`src/rtl/load_store_ctrl.sv`:
```
// Purpose : sequences one data-memory load/store at a time, building byte enables and lane-replicated write data.
// Latency : accept at N, gnt at N+1, rvalid at N+2 -> rsp_valid at N+3; illegal accesses respond at N+1.
// Backpressure: lsu_ready is high only in IDLE; mem_req is held until mem_gnt, or until the access times out.
//
// Ports:
//   clk, rst_n                       clock / async active-low reset
//   lsu_valid/lsu_ready              pipeline request handshake
//   lsu_we/lsu_funct3/lsu_addr/lsu_wdata   access description (RV32I funct3 encoding)
//   mem_req/mem_gnt                  memory request handshake
//   mem_addr/mem_we/mem_be/mem_wdata request payload, driven only while requesting
//   mem_rvalid/mem_rdata             read data / write ack
//   ld_ctrl/ld_data                  {funct3, addr[1:0]} and raw read word for the load-extend block
//   rsp_valid/rsp_err                one-cycle completion pulse, err = misaligned/illegal or timeout
module load_store_ctrl #(
  parameter int TIMEOUT_CYCLES = 16
) (
  input  logic        clk,
  input  logic        rst_n,
  input  logic        lsu_valid,
  output logic        lsu_ready,
  input  logic        lsu_we,
  input  logic [2:0]  lsu_funct3,
  input  logic [31:0] lsu_addr,
  input  logic [31:0] lsu_wdata,
  output logic        mem_req,
  input  logic        mem_gnt,
  output logic [31:0] mem_addr,
  output logic        mem_we,
  output logic [3:0]  mem_be,
  output logic [31:0] mem_wdata,
  input  logic        mem_rvalid,
  input  logic [31:0] mem_rdata,
  output logic [4:0]  ld_ctrl,
  output logic [31:0] ld_data,
  output logic        rsp_valid,
  output logic        rsp_err
);

  localparam int CW = (TIMEOUT_CYCLES > 2) ? $clog2(TIMEOUT_CYCLES) : 1;
  localparam logic [CW-1:0] CNT_LIM = CW'(TIMEOUT_CYCLES - 1);

  typedef enum logic [1:0] {
    S_IDLE = 2'd0,
    S_REQ  = 2'd1,
    S_WAIT = 2'd2,
    S_RESP = 2'd3
  } state_t;

  state_t         state_q, state_d;
  logic [2:0]     funct3_q, funct3_d;
  logic [31:0]    addr_q, addr_d;
  logic           we_q, we_d;
  logic [31:0]    wdata_q, wdata_d;
  logic [31:0]    ld_data_q, ld_data_d;
  logic           err_q, err_d;
  logic [CW-1:0]  cnt_q, cnt_d;
  logic [CW-1:0]  cnt_inc;

  logic           acc_misaligned;
  logic           acc_bad_funct3;
  logic           acc_illegal;
  logic [3:0]     be_w;
  logic [31:0]    wdata_w;
  logic           in_req;

  // Legality of the incoming request, evaluated on the raw inputs at accept.
  always_comb begin
    acc_misaligned = 1'b0;
    case (lsu_funct3[1:0])
      2'b01:   acc_misaligned = lsu_addr[0];
      2'b10:   acc_misaligned = |lsu_addr[1:0];
      default: acc_misaligned = 1'b0;
    endcase
    if (lsu_we) begin
      acc_bad_funct3 = (lsu_funct3 > 3'b010);
    end else begin
      acc_bad_funct3 = (lsu_funct3 == 3'b011) || (lsu_funct3[2:1] == 2'b11);
    end
    acc_illegal = acc_misaligned || acc_bad_funct3;
  end

  // Byte enables and write data from the captured request. Only legal
  // widths reach REQ, so funct3[1:0]==2'b11 never needs a lane pattern.
  always_comb begin
    case (funct3_q[1:0])
      2'b00: begin
        be_w    = 4'b0001 << addr_q[1:0];
        wdata_w = {4{wdata_q[7:0]}};
      end
      2'b01: begin
        be_w    = 4'b0011 << addr_q[1:0];
        wdata_w = {2{wdata_q[15:0]}};
      end
      default: begin
        be_w    = 4'b1111;
        wdata_w = wdata_q;
      end
    endcase
  end

  // The timeout fires when the post-increment count reaches the limit; with
  // an immediate grant this lands RESP exactly TIMEOUT_CYCLES after REQ entry,
  // since the grant cycle itself restarts the count.
  assign cnt_inc = cnt_q + 1'b1;

  always_comb begin
    state_d   = state_q;
    funct3_d  = funct3_q;
    addr_d    = addr_q;
    we_d      = we_q;
    wdata_d   = wdata_q;
    ld_data_d = ld_data_q;
    err_d     = err_q;
    cnt_d     = cnt_q;

    case (state_q)
      S_IDLE: begin
        if (lsu_valid) begin
          funct3_d = lsu_funct3;
          addr_d   = lsu_addr;
          we_d     = lsu_we;
          wdata_d  = lsu_wdata;
          err_d    = acc_illegal;
          cnt_d    = '0;
          state_d  = acc_illegal ? S_RESP : S_REQ;
        end
      end
      S_REQ: begin
        if (mem_gnt) begin
          cnt_d   = '0;
          state_d = S_WAIT;
        end else if (cnt_inc == CNT_LIM) begin
          err_d   = 1'b1;
          state_d = S_RESP;
        end else begin
          cnt_d = cnt_inc;
        end
      end
      S_WAIT: begin
        if (mem_rvalid) begin
          if (!we_q) begin
            ld_data_d = mem_rdata;
          end
          state_d = S_RESP;
        end else if (cnt_inc == CNT_LIM) begin
          err_d   = 1'b1;
          state_d = S_RESP;
        end else begin
          cnt_d = cnt_inc;
        end
      end
      S_RESP: begin
        state_d = S_IDLE;
      end
      default: begin
        state_d = S_IDLE;
      end
    endcase
  end

  always_ff @(posedge clk or negedge rst_n) begin
    if (!rst_n) begin
      state_q   <= S_IDLE;
      funct3_q  <= 3'b000;
      addr_q    <= 32'h0;
      we_q      <= 1'b0;
      wdata_q   <= 32'h0;
      ld_data_q <= 32'h0;
      err_q     <= 1'b0;
      cnt_q     <= '0;
    end else begin
      state_q   <= state_d;
      funct3_q  <= funct3_d;
      addr_q    <= addr_d;
      we_q      <= we_d;
      wdata_q   <= wdata_d;
      ld_data_q <= ld_data_d;
      err_q     <= err_d;
      cnt_q     <= cnt_d;
    end
  end

  // Request payload is only presented while requesting so that the bus
  // idles at zero and never shows stale lanes.
  assign in_req    = (state_q == S_REQ);
  assign lsu_ready = (state_q == S_IDLE);
  assign mem_req   = in_req;
  assign mem_addr  = in_req ? {addr_q[31:2], 2'b00} : 32'h0;
  assign mem_we    = in_req & we_q;
  assign mem_be    = in_req ? be_w : 4'b0000;
  assign mem_wdata = in_req ? wdata_w : 32'h0;
  assign rsp_valid = (state_q == S_RESP);
  assign rsp_err   = (state_q == S_RESP) & err_q;
  assign ld_ctrl   = {funct3_q, addr_q[1:0]};
  assign ld_data   = ld_data_q;

endmodule

```
`config.mk`:
```
export PLATFORM = asap7
export DESIGN_NAME = load_store_ctrl
export DESIGN_NICKNAME = d
export VERILOG_FILES = /design/src/rtl/load_store_ctrl.sv
export SDC_FILE = /design/constraint.sdc
export NUM_CORES = 1
export LEC_CHECK = 0
export ABC_CLOCK_PERIOD_IN_PS = 491
export BUFFER_PORTS_ARGS = -buffer_cell BUFx2_ASAP7_75t_R
export CAP_MARGIN = 40
export CORE_MARGIN = 1.5
export CORE_UTILIZATION = 52
export CORNER = WC
export CTS_CLUSTER_DIAMETER = 40
export DETAILED_ROUTE_END_ITERATION = 10
export GPL_ROUTABILITY_DRIVEN = 0
export PLACE_DENSITY = 0.82
export SYNTH_ARGS = -nofsm -noshare
export SYNTH_HDL_FRONTEND = slang
export SYNTH_SLANG_ARGS = --single-unit
```
`constraint.sdc`:
```
# times in ps, capacitances in fF
create_clock -name clk -period 491 [get_ports clk]
set_clock_uncertainty 10 [all_clocks]
set_input_delay 98.2 -clock clk [delete_from_list [all_inputs] [get_ports clk]]
set_output_delay 98.2 -clock clk [all_outputs]
set_load 3 [all_outputs]
```
== After elaboration in Yosys (flattened, before gate mapping) ==
Cells that the tools add are included.
Cells by class
  $add $sub $neg: 1
  $mul: 0
  div/mod/pow operators: 0
  order comparisons: 1
  equal/unequal tests: 12
  shift operators: 2
  muxes and demuxes: 23
  bitwise operators: 3
  reduce and logical (&&, ||, !) cells: 10
Operators with widths (number)
  two-way mux 32 bit: 2
  case mux 32 bit (2 select lines): 1
  two-way mux 4 bit: 5
  case mux 4 bit (3 select lines): 1
  two-way mux 2 bit: 5
  equality test 2 bit (second input constant): 4
  case mux 2 bit (4 select lines): 1
  case mux 4 bit (2 select lines): 1
  equality test 2 x 1 -> 1 bit (second input constant): 3
  inequality test 2 bit (second input constant): 3
  AND reduction 3 bit: 2
  two-way mux 1 bit: 5
  adder 4 x 1 -> 4 bit (second input constant): 1
  equality test 4 bit (second input constant): 1
  logical NOT 2 bit: 2
  AND reduction 4 bit: 1
  left shift 1 x 2 -> 4 bit (first input constant): 1
  left shift 2 x 2 -> 4 bit (first input constant): 1
  equality test 3 x 2 -> 1 bit (second input constant): 1
  > comparator 3 x 2 -> 1 bit (second input constant): 1
  case mux 1 bit (3 select lines): 1
  nonzero test 3 bit: 1
  bitwise AND 1 bit: 2
  logical OR 1 bit: 2
  4 further kinds: 4
Word-level totals
  register bits after elaboration: 107
  bits in latches: 0
  memory bits (writable): 0
  memory bits (read-only): 0
  input port bits: 105
  logic and storage cells: 60
  memories: 0

== Logic depth before layout (Yosys ltp) ==
Gate-level depths: netlist of the first run.
  depth after elaboration: 7
  depth in mapped cells: 7

== Worst setup path after synthesis of the first run ==
OpenSTA, ideal clock, no wires.
  path type: reg2out
  start point: register funct3_q[1]
  end point: output mem_wdata[14]
  arrival: 337.1 ps
  data required time: 382.8 ps
  setup slack: 45.7 ps
  cell stages (with the launch flop): 6
  path buffers: 2
  cell sequence: DFFASRHQNx1 > NAND2x1 > BUFx3 > NAND2x1 > OA211x2 > BUFx2
Between the ends
  cells in the longest elaborated chain, start to end: 3
  elaborated cells between the ends (all ways): 4
Ends and longest elaborated chain
  from (decl): RTL line 50  | logic [2:0] funct3_q, funct3_d;
  from (signal assigned): RTL line 173  | funct3_q <= funct3_d;
  equality test 2 x 1 -> 1 bit or logical NOT 2 bit (tied branches): RTL line 85  | case (funct3_q[1:0])
  case mux 32 bit (2 select lines) (*): RTL line 85
  two-way mux 32 bit (*): RTL line 191  | assign mem_wdata = in_req ? wdata_w : 32'h0;
  to (decl): RTL line 30  | output logic [31:0] mem_wdata,
Every way passes the cells marked *; elsewhere a longest branch is shown, timed or not.

== Worst setup path in the final report of the first run ==
  start point: register state_q[1]
  end point: output mem_addr[29]
Between the ends
  cells in the longest elaborated chain, start to end: 2
Ends and longest elaborated chain
  from (decl): RTL line 49  | state_t state_q, state_d;
  from (signal assigned): RTL line 172  | state_q <= state_d;
  equality test 2 x 1 -> 1 bit: RTL line 185  | assign in_req = (state_q == S_REQ);
  two-way mux 32 bit: RTL line 188  | assign mem_addr = in_req ? {addr_q[31:2], 2'b00} : 32'h0;
  to (decl): RTL line 27  | output logic [31:0] mem_addr,
No other way between the ends.

==> results.json, run 1 <==
{
  "cts_tree": "built",
  "vias": 6512,
  "io_pins": 215,
  "status": "finished, violations left",
  "use_m4_pct": 5.39,
  "grtUsagem3_pct": 20.5,
  "die_area_sq_um": 242,
  "critPathKind": "register to primary output",
  "reg2reg_to": "ld_data[20]$_DFFE_PN0P_",
  "multi_input_area_sq_um": 34.8,
  "synth_area_leaders": "DFFASRHQNx1 49%, NOR2x1 14%, AO21x1 7.9%, OA211x2 3.7%, AO21x2 3.5%",
  "nets": 1011,
  "routed_via_density": 6.49,
  "whs_ps": 7.51,
  "drive_above_1_share_pct": 44.2,
  "htree_levels": 3,
  "grt-ovfl-total": 0,
  "placed_area_sq_um": 101,
  "pre_cts_slack_ps": 38.4,
  "path_clk_slew_ps": 52,
  "synthMostInstantiatedCell": "NOR2x1",
  "power_leakage_nw": 1340,
  "ys_async_sr_fraction_pct": 100,
  "ys.flop_type": "DFFASRHQNx1",
  "initial_core_util_pct": 52.7,
  "r2r-start": "state_q[1]$_DFFE_PN0P_",
  "row_count": 46,
  "antennaDiodeCount": 0,
  "clockRootBuffer": "BUFx4",
  "grt_pass1_vias": 6125,
  "die_w_um": 15.6,
  "min_period_ps": 535,
  "finalWirelength_um": 2240,
  "critPathMaxFanout": 5,
  "setup_violations": 58,
  "place_inst": 939,
  "wire_per_inst_um": 2.24,
  "rsz0062_at_grt": "yes",
  "grt_max_degree": 67,
  "maxSlewViolCount": 0,
  "min_to": "addr_q[5]$_DFFE_PN0P_",
  "hold_start": "lsu_addr[5]",
  "violations": "negative setup slack",
  "synth_warnings": 1,
  "seq_area_frac_synth_pct": 49.4,
  "arrival_ps": 427,
  "fmax_mhz": 1870,
  "synth_top_area_share_pct": 49.4,
  "syn_inst": 569,
  "worstHoldPathCells": 2,
  "maxSlewHeadroom_pct": 49.0,
  "coreArea_sq_um": 156,
  "first_pass_iters": 6,
  "synthTopCellsByCount": "134 x NOR2x1, 107 x DFFASRHQNx1, 74 x AO21x1",
  "ys_ff_latch": 107,
  "syn_area_sq_um": 82.0,
  "hold_class": "primary input to register",
  "drt_iter0_drc": 164,
  "ir_worst_vdd_mv": 3.18,
  "grt_usage_pct": 10.6,
  "fin_cells": 1003,
  "clock_path_buffers": 2,
  "r2r_setup_slack_ps": 23,
  "final.period_utilization_pct": 109,
  "port_buffers": 212,
  "tightest_slew_ps": 163,
  "grt.busiest_layer": "M2",
  "end_kind": "primary output",
  "nFillCells": 755,
  "cts_buffers": 9,
  "cp-start-kind": "register",
  "fin_ws_ps": -44.1,
  "syn_to_final_growth_pct": 39.9,
  "critPathRequiredTime_ps": 383,
  "regArea_sq_um": 40.6,
  "yosysTopAreaCell": "DFFASRHQNx1",
  "power_density_mw_per_mm2": 11300,
  "drv_cap": 0,
  "utilization_pct": 73.8,
  "grt_pass1_wl_um": 3270,
  "fin_tns_setup_ps": -1790,
  "final_cell_area_sq_um": 115,
  "avgSynthCellArea_sq_um": 0.144,
  "drc_errors": 0,
  "ys_types": 31,
  "grtUsagem2_pct": 20.8,
  "clkSinkCount": 107,
  "hold_viol": 0,
  "hpwl_um": 1580,
  "insertion_delay_ps": 101,
  "power_mw": 1.30,
  "reg2reg_depth": 7,
  "ant_nets": 0,
  "die_y_um": 15.6
}
==> cell usage in the layout (no fill, tap or decap), drive strengths merged <==
cell type and count:
OA21 3, DFFASRHQN 107, OR3 4, AO221 6, TIEHI 107, AND3 13, NAND2 22, AO32 1
OR4 2, BUF 287, OR2 8, TIELO 2, AND4 3, INV 58, AOI211 9, OA211 26
NOR2 134, OAI21 3, AO21 102, AND2 9, CKINVDC 3, AOI221 1, AOI22 1
==> flip-flops by register name, indices dropped and copies added, names as in the netlist <==
register  count
addr_q       32
funct3_q      3
state_q       2
ld_data      32
wdata_q      32
cnt_q         4
we_q          1
err_q         1
==> final cells by class <==
type / count / area share [%]
flip-flops and latches: 107 / 35.3
multi-input cells: 347 / 30.3
repair buffers: 277 / 23.6
tie cells: 109 / 4.15
well taps: 92 / 2.34
inverters: 55 / 2.22
clock inverters: 6 / 1.12
clock buffers: 10 / 0.864
==> critical path, cell delays in order, from the launching register on <==
cell and delay [ps]:
DFFASRHQNx1 117, NAND2x2 48, BUFx6f 45, BUFx12f 32
BUFx12f 28, NOR2x2 16, BUFx6f 32
==> worst max path at each step <==
stage	start	end	depth (start not counted)
after global routing	funct3_q[0]$_DFFE_PN0P_	mem_wdata[31]	5
after global placement	funct3_q[0]$_DFFE_PN0P_	mem_wdata[24]	5
after detailed placement	state_q[1]$_DFFE_PN0P_	ld_data[31]$_DFFE_PN0P_	5
final	state_q[1]$_DFFE_PN0P_	mem_addr[29]	6
after floorplan	funct3_q[1]$_DFFE_PN0P_	mem_wdata[14]	5
after CTS	funct3_q[0]$_DFFE_PN0P_	mem_wdata[31]	5
==> where the power goes <==
part	leakage [nW]	total [mW]	internal (mW)	switching (mW)
Combinational	1070	0.742	0.382	0.358
Sequential	248	0.447	0.343	0.103
Clock	27.6	0.108	0.0352	0.0728
==> repair_timing <==
action | CTS | global route
hold buffers | 0 | 20
setup buffers | 10 | 10
cloned | 9 | 1
setup endpoints to repair | 71 | 68
hold endpoints to repair | 0 | 27
pin swaps | 13 | 12
gates resized for setup | 133 | 68
==> kinds of logic (layout without fill, tap and decap cells) <==
| kind of cell | after synthesis | count (layout) | share of synthesized area [%] |
|---|---|---|---|
| flops | 107 | 107 | 49.4 |
| other cells | 2 | 109 | 0.107 |
| compound gates | 152 | 152 | 19.4 |
| simple gates | 195 | 195 | 21.0 |
| buf+inv | 113 | 348 | 10.1 |
==> routing by layer <==
metal	part of all wire, %	routed length, um
M2	30	667
M3	49	1090
M4	13	298
M5	8.3	186
M6	0	0
M7	0	0
Power figures use the tool's default switching activity.
==> run 2, diff against run 1 <==
--- a/config.mk
+++ b/config.mk
@@ -9,12 +9,12 @@
 export BUFFER_PORTS_ARGS = -buffer_cell BUFx2_ASAP7_75t_R
 export CAP_MARGIN = 40
 export CORE_MARGIN = 1.5
-export CORE_UTILIZATION = 52
+export CORE_UTILIZATION = 45
 export CORNER = WC
 export CTS_CLUSTER_DIAMETER = 40
 export DETAILED_ROUTE_END_ITERATION = 10
 export GPL_ROUTABILITY_DRIVEN = 0
-export PLACE_DENSITY = 0.82
+export PLACE_DENSITY = 0.73
 export SYNTH_ARGS = -nofsm -noshare
 export SYNTH_HDL_FRONTEND = slang
 export SYNTH_SLANG_ARGS = --single-unit
==> run 2 against run 1 <==
The run still ends with negative setup slack unresolved. Die area increased by 12%. Total power down 8.7%. Hold slack gained 1.9 ps. Final cell count fell by 3.3%. Sequential cell count stayed put. Routed wire length decreased by 11%. Critical endpoint is now mem_wdata[14]. First-iteration DRC count is 28% higher. Fmax rose by 2.5%. Worst setup slack gained 13 ps. Core utilization decreased by 14 points. Largest power group unchanged.
==> results.json, run 2 (synthesis results as in run 1) <==
{
  "finalWirelength_um": 2000,
  "ant_nets": 0,
  "die_area_sq_um": 272,
  "antennaDiodeCount": 0,
  "reg2reg_to": "ld_data[1]$_DFFE_PN0P_",
  "drive_above_1_share_pct": 38.5,
  "arrival_ps": 414,
  "r2r_setup_slack_ps": 56,
  "grt-ovfl-total": 0,
  "place_inst": 949,
  "initial_core_util_pct": 46.1,
  "drv_cap": 0,
  "wire_per_inst_um": 2.06,
  "power_mw": 1.18,
  "end_kind": "primary output",
  "drt_iter0_drc": 210,
  "tightest_slew_ps": 174,
  "grt_pass1_vias": 5586,
  "cts_buffers": 9,
  "violations": "negative setup slack",
  "syn_to_final_growth_pct": 29.5,
  "critPathRequiredTime_ps": 383,
  "reg2reg_depth": 5,
  "power_density_mw_per_mm2": 11100,
  "port_buffers": 212,
  "drc_errors": 0,
  "coreArea_sq_um": 178,
  "m3_length_um": 853,
  "cts_tree": "built",
  "grt_max_degree": 48,
  "io_pins": 215,
  "nFillCells": 1036,
  "first_pass_iters": 4,
  "die_w_um": 16.5,
  "whs_ps": 9.45,
  "regArea_sq_um": 40.6,
  "fin_cells": 970,
  "final.period_utilization_pct": 106,
  "row_count": 49,
  "status": "finished, violations left",
  "critPathKind": "register to primary output",
  "hold_class": "primary input to register",
  "maxSlewViolCount": 0,
  "htree_levels": 3,
  "wl_m4_um": 242,
  "vias": 6187,
  "cp-startpoint": "funct3_q[1]$_DFFE_PN0P_",
  "power_leakage_nw": 1100,
  "final_cell_mix": "187 x BUFx2, 133 x NOR2x1, 107 x DFFASRHQNx1, 107 x TIEHIx1, 74 x AO21x1",
  "hold_viol": 0,
  "clkSinkCount": 107,
  "multi_input_area_sq_um": 33.2,
  "clock_path_buffers": 2,
  "critPathMaxFanout": 16,
  "clockRootBuffer": "BUFx4",
  "wl_m2_um": 702,
  "ir_worst_vdd_mv": 3.37,
  "cp-start-kind": "register",
  "final_common_cell": "BUFx2",
  "min_period_ps": 522,
  "rsz0062_at_grt": "yes",
  "grt_pass1_wl_um": 2980,
  "setup_violations": 57,
  "fmax_mhz": 1920,
  "maxSlewHeadroom_pct": 45.7,
  "hpwl_um": 1540,
  "fin_ws_ps": -30.8,
  "insertion_delay_ps": 97,
  "nets": 972,
  "grt_usage_pct": 8.72,
  "path_clk_slew_ps": 50,
  "setup.worst_path.end": "mem_wdata[14]",
  "die_y_um": 16.5,
  "r2r-start": "state_q[1]$_DFFE_PN0P_",
  "routed_via_density": 6.38
}
-- run 2: cell count changes in the layout (fill, tap and decap cells not counted), sizes merged --
cell     delta
BUF        -38
CKINVDC     -1
-- run 2: worst max-delay path, stage by stage (launching register included) --
cell	delay [ps]
DFFASRHQNx1	130
NAND2x1	36
BUFx6f	44
NAND2x1	17
OA211x2	56
BUFx6f	30
-- run 2: final cells by class --
| class | instances | share of cell area (%) |
|---|---|---|
| sequential | 107 | 38.2 |
| multi-input combinational | 347 | 31.3 |
| timing repair buffer | 238 | 18.9 |
| tie | 109 | 4.49 |
| tap | 98 | 2.69 |
| inverter | 55 | 2.42 |
| clock buffer | 11 | 1.22 |
| clock inverter | 5 | 0.879 |
-- run 2: what timing repair did --
action,4_1_cts,5_1_grt
hold endpoints to repair,0,2
setup endpoints to repair,61,69
gates resized for setup,56,14
hold buffers,0,2
pin swaps,14,4
setup buffers,3,0
-- run 2: how the worst min path moves through the flow --
stage,start,endpoint,slack (ps),depth (start not counted)
after floorplan,rst_n,addr_q[0]$_DFFE_PN0P_,60,0
after global routing,lsu_addr[20],addr_q[20]$_DFFE_PN0P_,0.2,2
after global placement,funct3_q[2]$_DFFE_PN0P_,funct3_q[2]$_DFFE_PN0P_,101,2
after detailed placement,ld_data[26]$_DFFE_PN0P_,ld_data[26]$_DFFE_PN0P_,104,2
final,lsu_wdata[23],wdata_q[23]$_DFFE_PN0P_,9,2
after CTS,lsu_addr[14],addr_q[14]$_DFFE_PN0P_,6,2
-- run 2: where the power goes --
part / switching [mW] / internal, mW / total (mW)
Sequential: 0.0913 / 0.343 / 0.435
Clock: 0.0707 / 0.0437 / 0.114
Combinational: 0.323 / 0.311 / 0.634
Total: 0.485 / 0.698 / 1.18
-- run 2: layer usage --
metal,part of all wire (%),GRT usage [%]
M2,35,19.3
M3,43,15.0
M4,12,4.04
M5,10,5.23
M6,0,0
M7,0,0
-- run 2: per-stage QoR --
stage	cell area (sq um)	setup WS, ps	TNS [ps]	util, %
2_1_floorplan	86.7	45.7	0	-
3_3_place_gp	102	54.0	0	57.1
3_5_place_dp	102	48.2	0	57.1
4_1_cts	106	-35.6	-792	59.4
5_1_grt	106	-53.1	-2074	59.7
6_report	106	-30.8	-892	59.7
==> run 3, diff against run 2 <==
--- a/config.mk
+++ b/config.mk
@@ -9,12 +9,13 @@
 export BUFFER_PORTS_ARGS = -buffer_cell BUFx2_ASAP7_75t_R
 export CAP_MARGIN = 40
 export CORE_MARGIN = 1.5
-export CORE_UTILIZATION = 45
+export CORE_UTILIZATION = 40
 export CORNER = WC
 export CTS_CLUSTER_DIAMETER = 40
 export DETAILED_ROUTE_END_ITERATION = 10
 export GPL_ROUTABILITY_DRIVEN = 0
-export PLACE_DENSITY = 0.73
+export PLACE_DENSITY = 0.66
+export SETUP_SLACK_MARGIN = 2.0
 export SYNTH_ARGS = -nofsm -noshare
 export SYNTH_HDL_FRONTEND = slang
 export SYNTH_SLANG_ARGS = --single-unit
==> run 3 against run 2 <==
The flow still finishes with violations (negative setup slack). Core utilization is 3.3 points lower. Global-route usage is 0.40 points lower. Sequential power is 2% higher. Via count is 1.0% higher.
==> results.json, run 3 (synthesis results as in run 1) <==
{
  "utilization_pct": 56.4,
  "grt-ovfl-total": 0,
  "vias": 6251,
  "coreArea_sq_um": 200,
  "min_period_ps": 521,
  "p_sw_share_pct": 40.9,
  "power_mw": 1.28,
  "status": "finished, violations left",
  "seqPwrFrac_pct": 34.6,
  "port_buffers": 212,
  "nets": 990,
  "first_pass_iters": 4,
  "die_w_um": 17.3,
  "clkSinkCount": 107,
  "path_clk_slew_ps": 52,
  "grt_max_degree": 51,
  "ir_worst_vdd_mv": 3.25,
  "r2r-start": "state_q[1]$_DFFE_PN0P_",
  "grt_usage_pct": 8.32,
  "hpwl_um": 1590,
  "hold_viol": 0,
  "switchingPower_uw": 523,
  "critPathKind": "register to primary output",
  "syn_to_final_growth_pct": 37.6,
  "fin_tns_setup_ps": -690,
  "io_pins": 215,
  "hold_start": "lsu_addr[6]",
  "insertion_delay_ps": 97,
  "clockRootBuffer": "BUFx4",
  "maxSlewViolCount": 0,
  "ant_nets": 0,
  "row_count": 52,
  "power_density_mw_per_mm2": 11300,
  "finalWirelength_um": 2150,
  "tightest_slew_ps": 183,
  "final_cell_mix": "162 x BUFx2, 107 x DFFASRHQNx1, 107 x TIEHIx1",
  "final_common_cell": "BUFx2",
  "rsz0062_at_grt": "yes",
  "fmax_mhz": 1920,
  "violations": "negative setup slack",
  "internal_power_uw": 755,
  "clock_path_buffers": 2,
  "power.share.clock_pct": 9.1,
  "placed_area_sq_um": 101,
  "cp-startpoint": "funct3_q[0]$_DFFE_PN0P_",
  "arrival_ps": 413,
  "drv_cap": 0,
  "initial_core_util_pct": 41.0,
  "cts_buffers": 9,
  "final_cell_area_sq_um": 113,
  "critPathMaxFanout": 7,
  "antennaDiodeCount": 0,
  "setup_violations": 54,
  "die_area_sq_um": 300,
  "maxSlewHeadroom_pct": 42.8,
  "hold_class": "primary input to register",
  "routed_via_density": 6.29,
  "p_comb_share_pct": 56.3,
  "htree_levels": 3,
  "final.period_utilization_pct": 106,
  "drive_above_1_share_pct": 43.3,
  "critPathRequiredTime_ps": 383,
  "grt_pass1_vias": 5745,
  "wire_per_inst_um": 2.16,
  "die_y_um": 17.3,
  "power_leakage_nw": 1310,
  "drc_errors": 0,
  "cp-start-kind": "register",
  "fin_ws_ps": -30.1,
  "cts_tree": "built",
  "grt_pass1_wl_um": 3170,
  "drt_iter0_drc": 113,
  "end_kind": "primary output"
}
==> run 3: cell count changes in the layout (fill, tap and decap cells not counted), moves of 3 or more <==
cell / delta
BUFx2: -25
BUFx6f: +30
NOR2x1: -29
BUFx12f: +8
INVx3: -3
BUFx3: +4
NOR2x2: +29
==> run 3: path summary, 6_finish.rpt <==
kind | slack [ps] | cells past startpoint | to
worst max-delay path | -30 | 5 | mem_wdata[28]
worst min-delay path | 9 | 2 | addr_q[6]$_DFFE_PN0P_
worst max register to register | 31 | 6 | ld_data[15]$_DFFE_PN0P_
worst min register to register | 103 | 2 | funct3_q[2]$_DFFE_PN0P_
max in group asynchronous | 296 | 2 | cnt_q[2]$_DFFE_PN0P_
min in group asynchronous | 18 | 1 | addr_q[25]$_DFFE_PN0P_
==> run 3: area by class of cell <==
| class | instances | area [sq um] |
|---|---|---|
| Timing Repair Buffer | 256 | 24.9 |
| Sequential cell | 107 | 40.6 |
| Multi-Input combinational cell | 347 | 35.1 |
| Clock inverter | 5 | 0.729 |
| Inverter | 55 | 2.52 |
| Fill cell | 1084 | 87.2 |
| Tap cell | 104 | 3.03 |
| Tie cell | 109 | 4.77 |
| Clock buffer | 11 | 1.30 |
==> run 3: timing repair <==
action,4_1_cts,5_1_grt
hold buffers,0,3
setup buffers,13,5
pin swaps,14,10
cloned,4,2
gates resized for setup,99,88
endpoints found under the hold margin,0,3
setup endpoints to repair,56,69
==> run 3: power groups by stage <==
| stage | Clock, mW | Sequential [mW] | Combinational [mW] |
|---|---|---|---|
| global placement | 0 | 0.437 | 0.600 |
| floorplan | 0 | 0.424 | 0.498 |
| global route | 0.124 | 0.449 | 0.752 |
| detailed placement | 0 | 0.437 | 0.604 |
| finish | 0.116 | 0.442 | 0.720 |
| CTS | 0.118 | 0.431 | 0.676 |
==> run 3: metrics by stage <==
step                hold WS (ps)  setup WS (ps)  instances
global placement             102           52.5        954
floorplan                   60.0           45.7        676
finish                      8.86          -30.1        994
global route               0.655          -47.5        994
detailed placement           103           48.5        954
CTS                         5.66          -32.5        987
==> run 3: critical path, stage by stage, from the launching register on <==
cell,delay (ps)
DFFASRHQNx1,112
BUFx3,48
OR2x2,37
OA211x2,55
AOI211x1,24
BUFx3,38
==> run 3: layer usage <==
metal  share of wire [%]  global-route usage, %  routed length, um  vias up
M1                     -                      -                  -     2349
M2                    35                   17.6                745     3300
M3                    44                   15.0                941      437
M4                    12                   3.81                252      161
M5                   9.8                   5.01                210        2
M6                     0                      0                  0        2
M7                     0                      0                  0        -
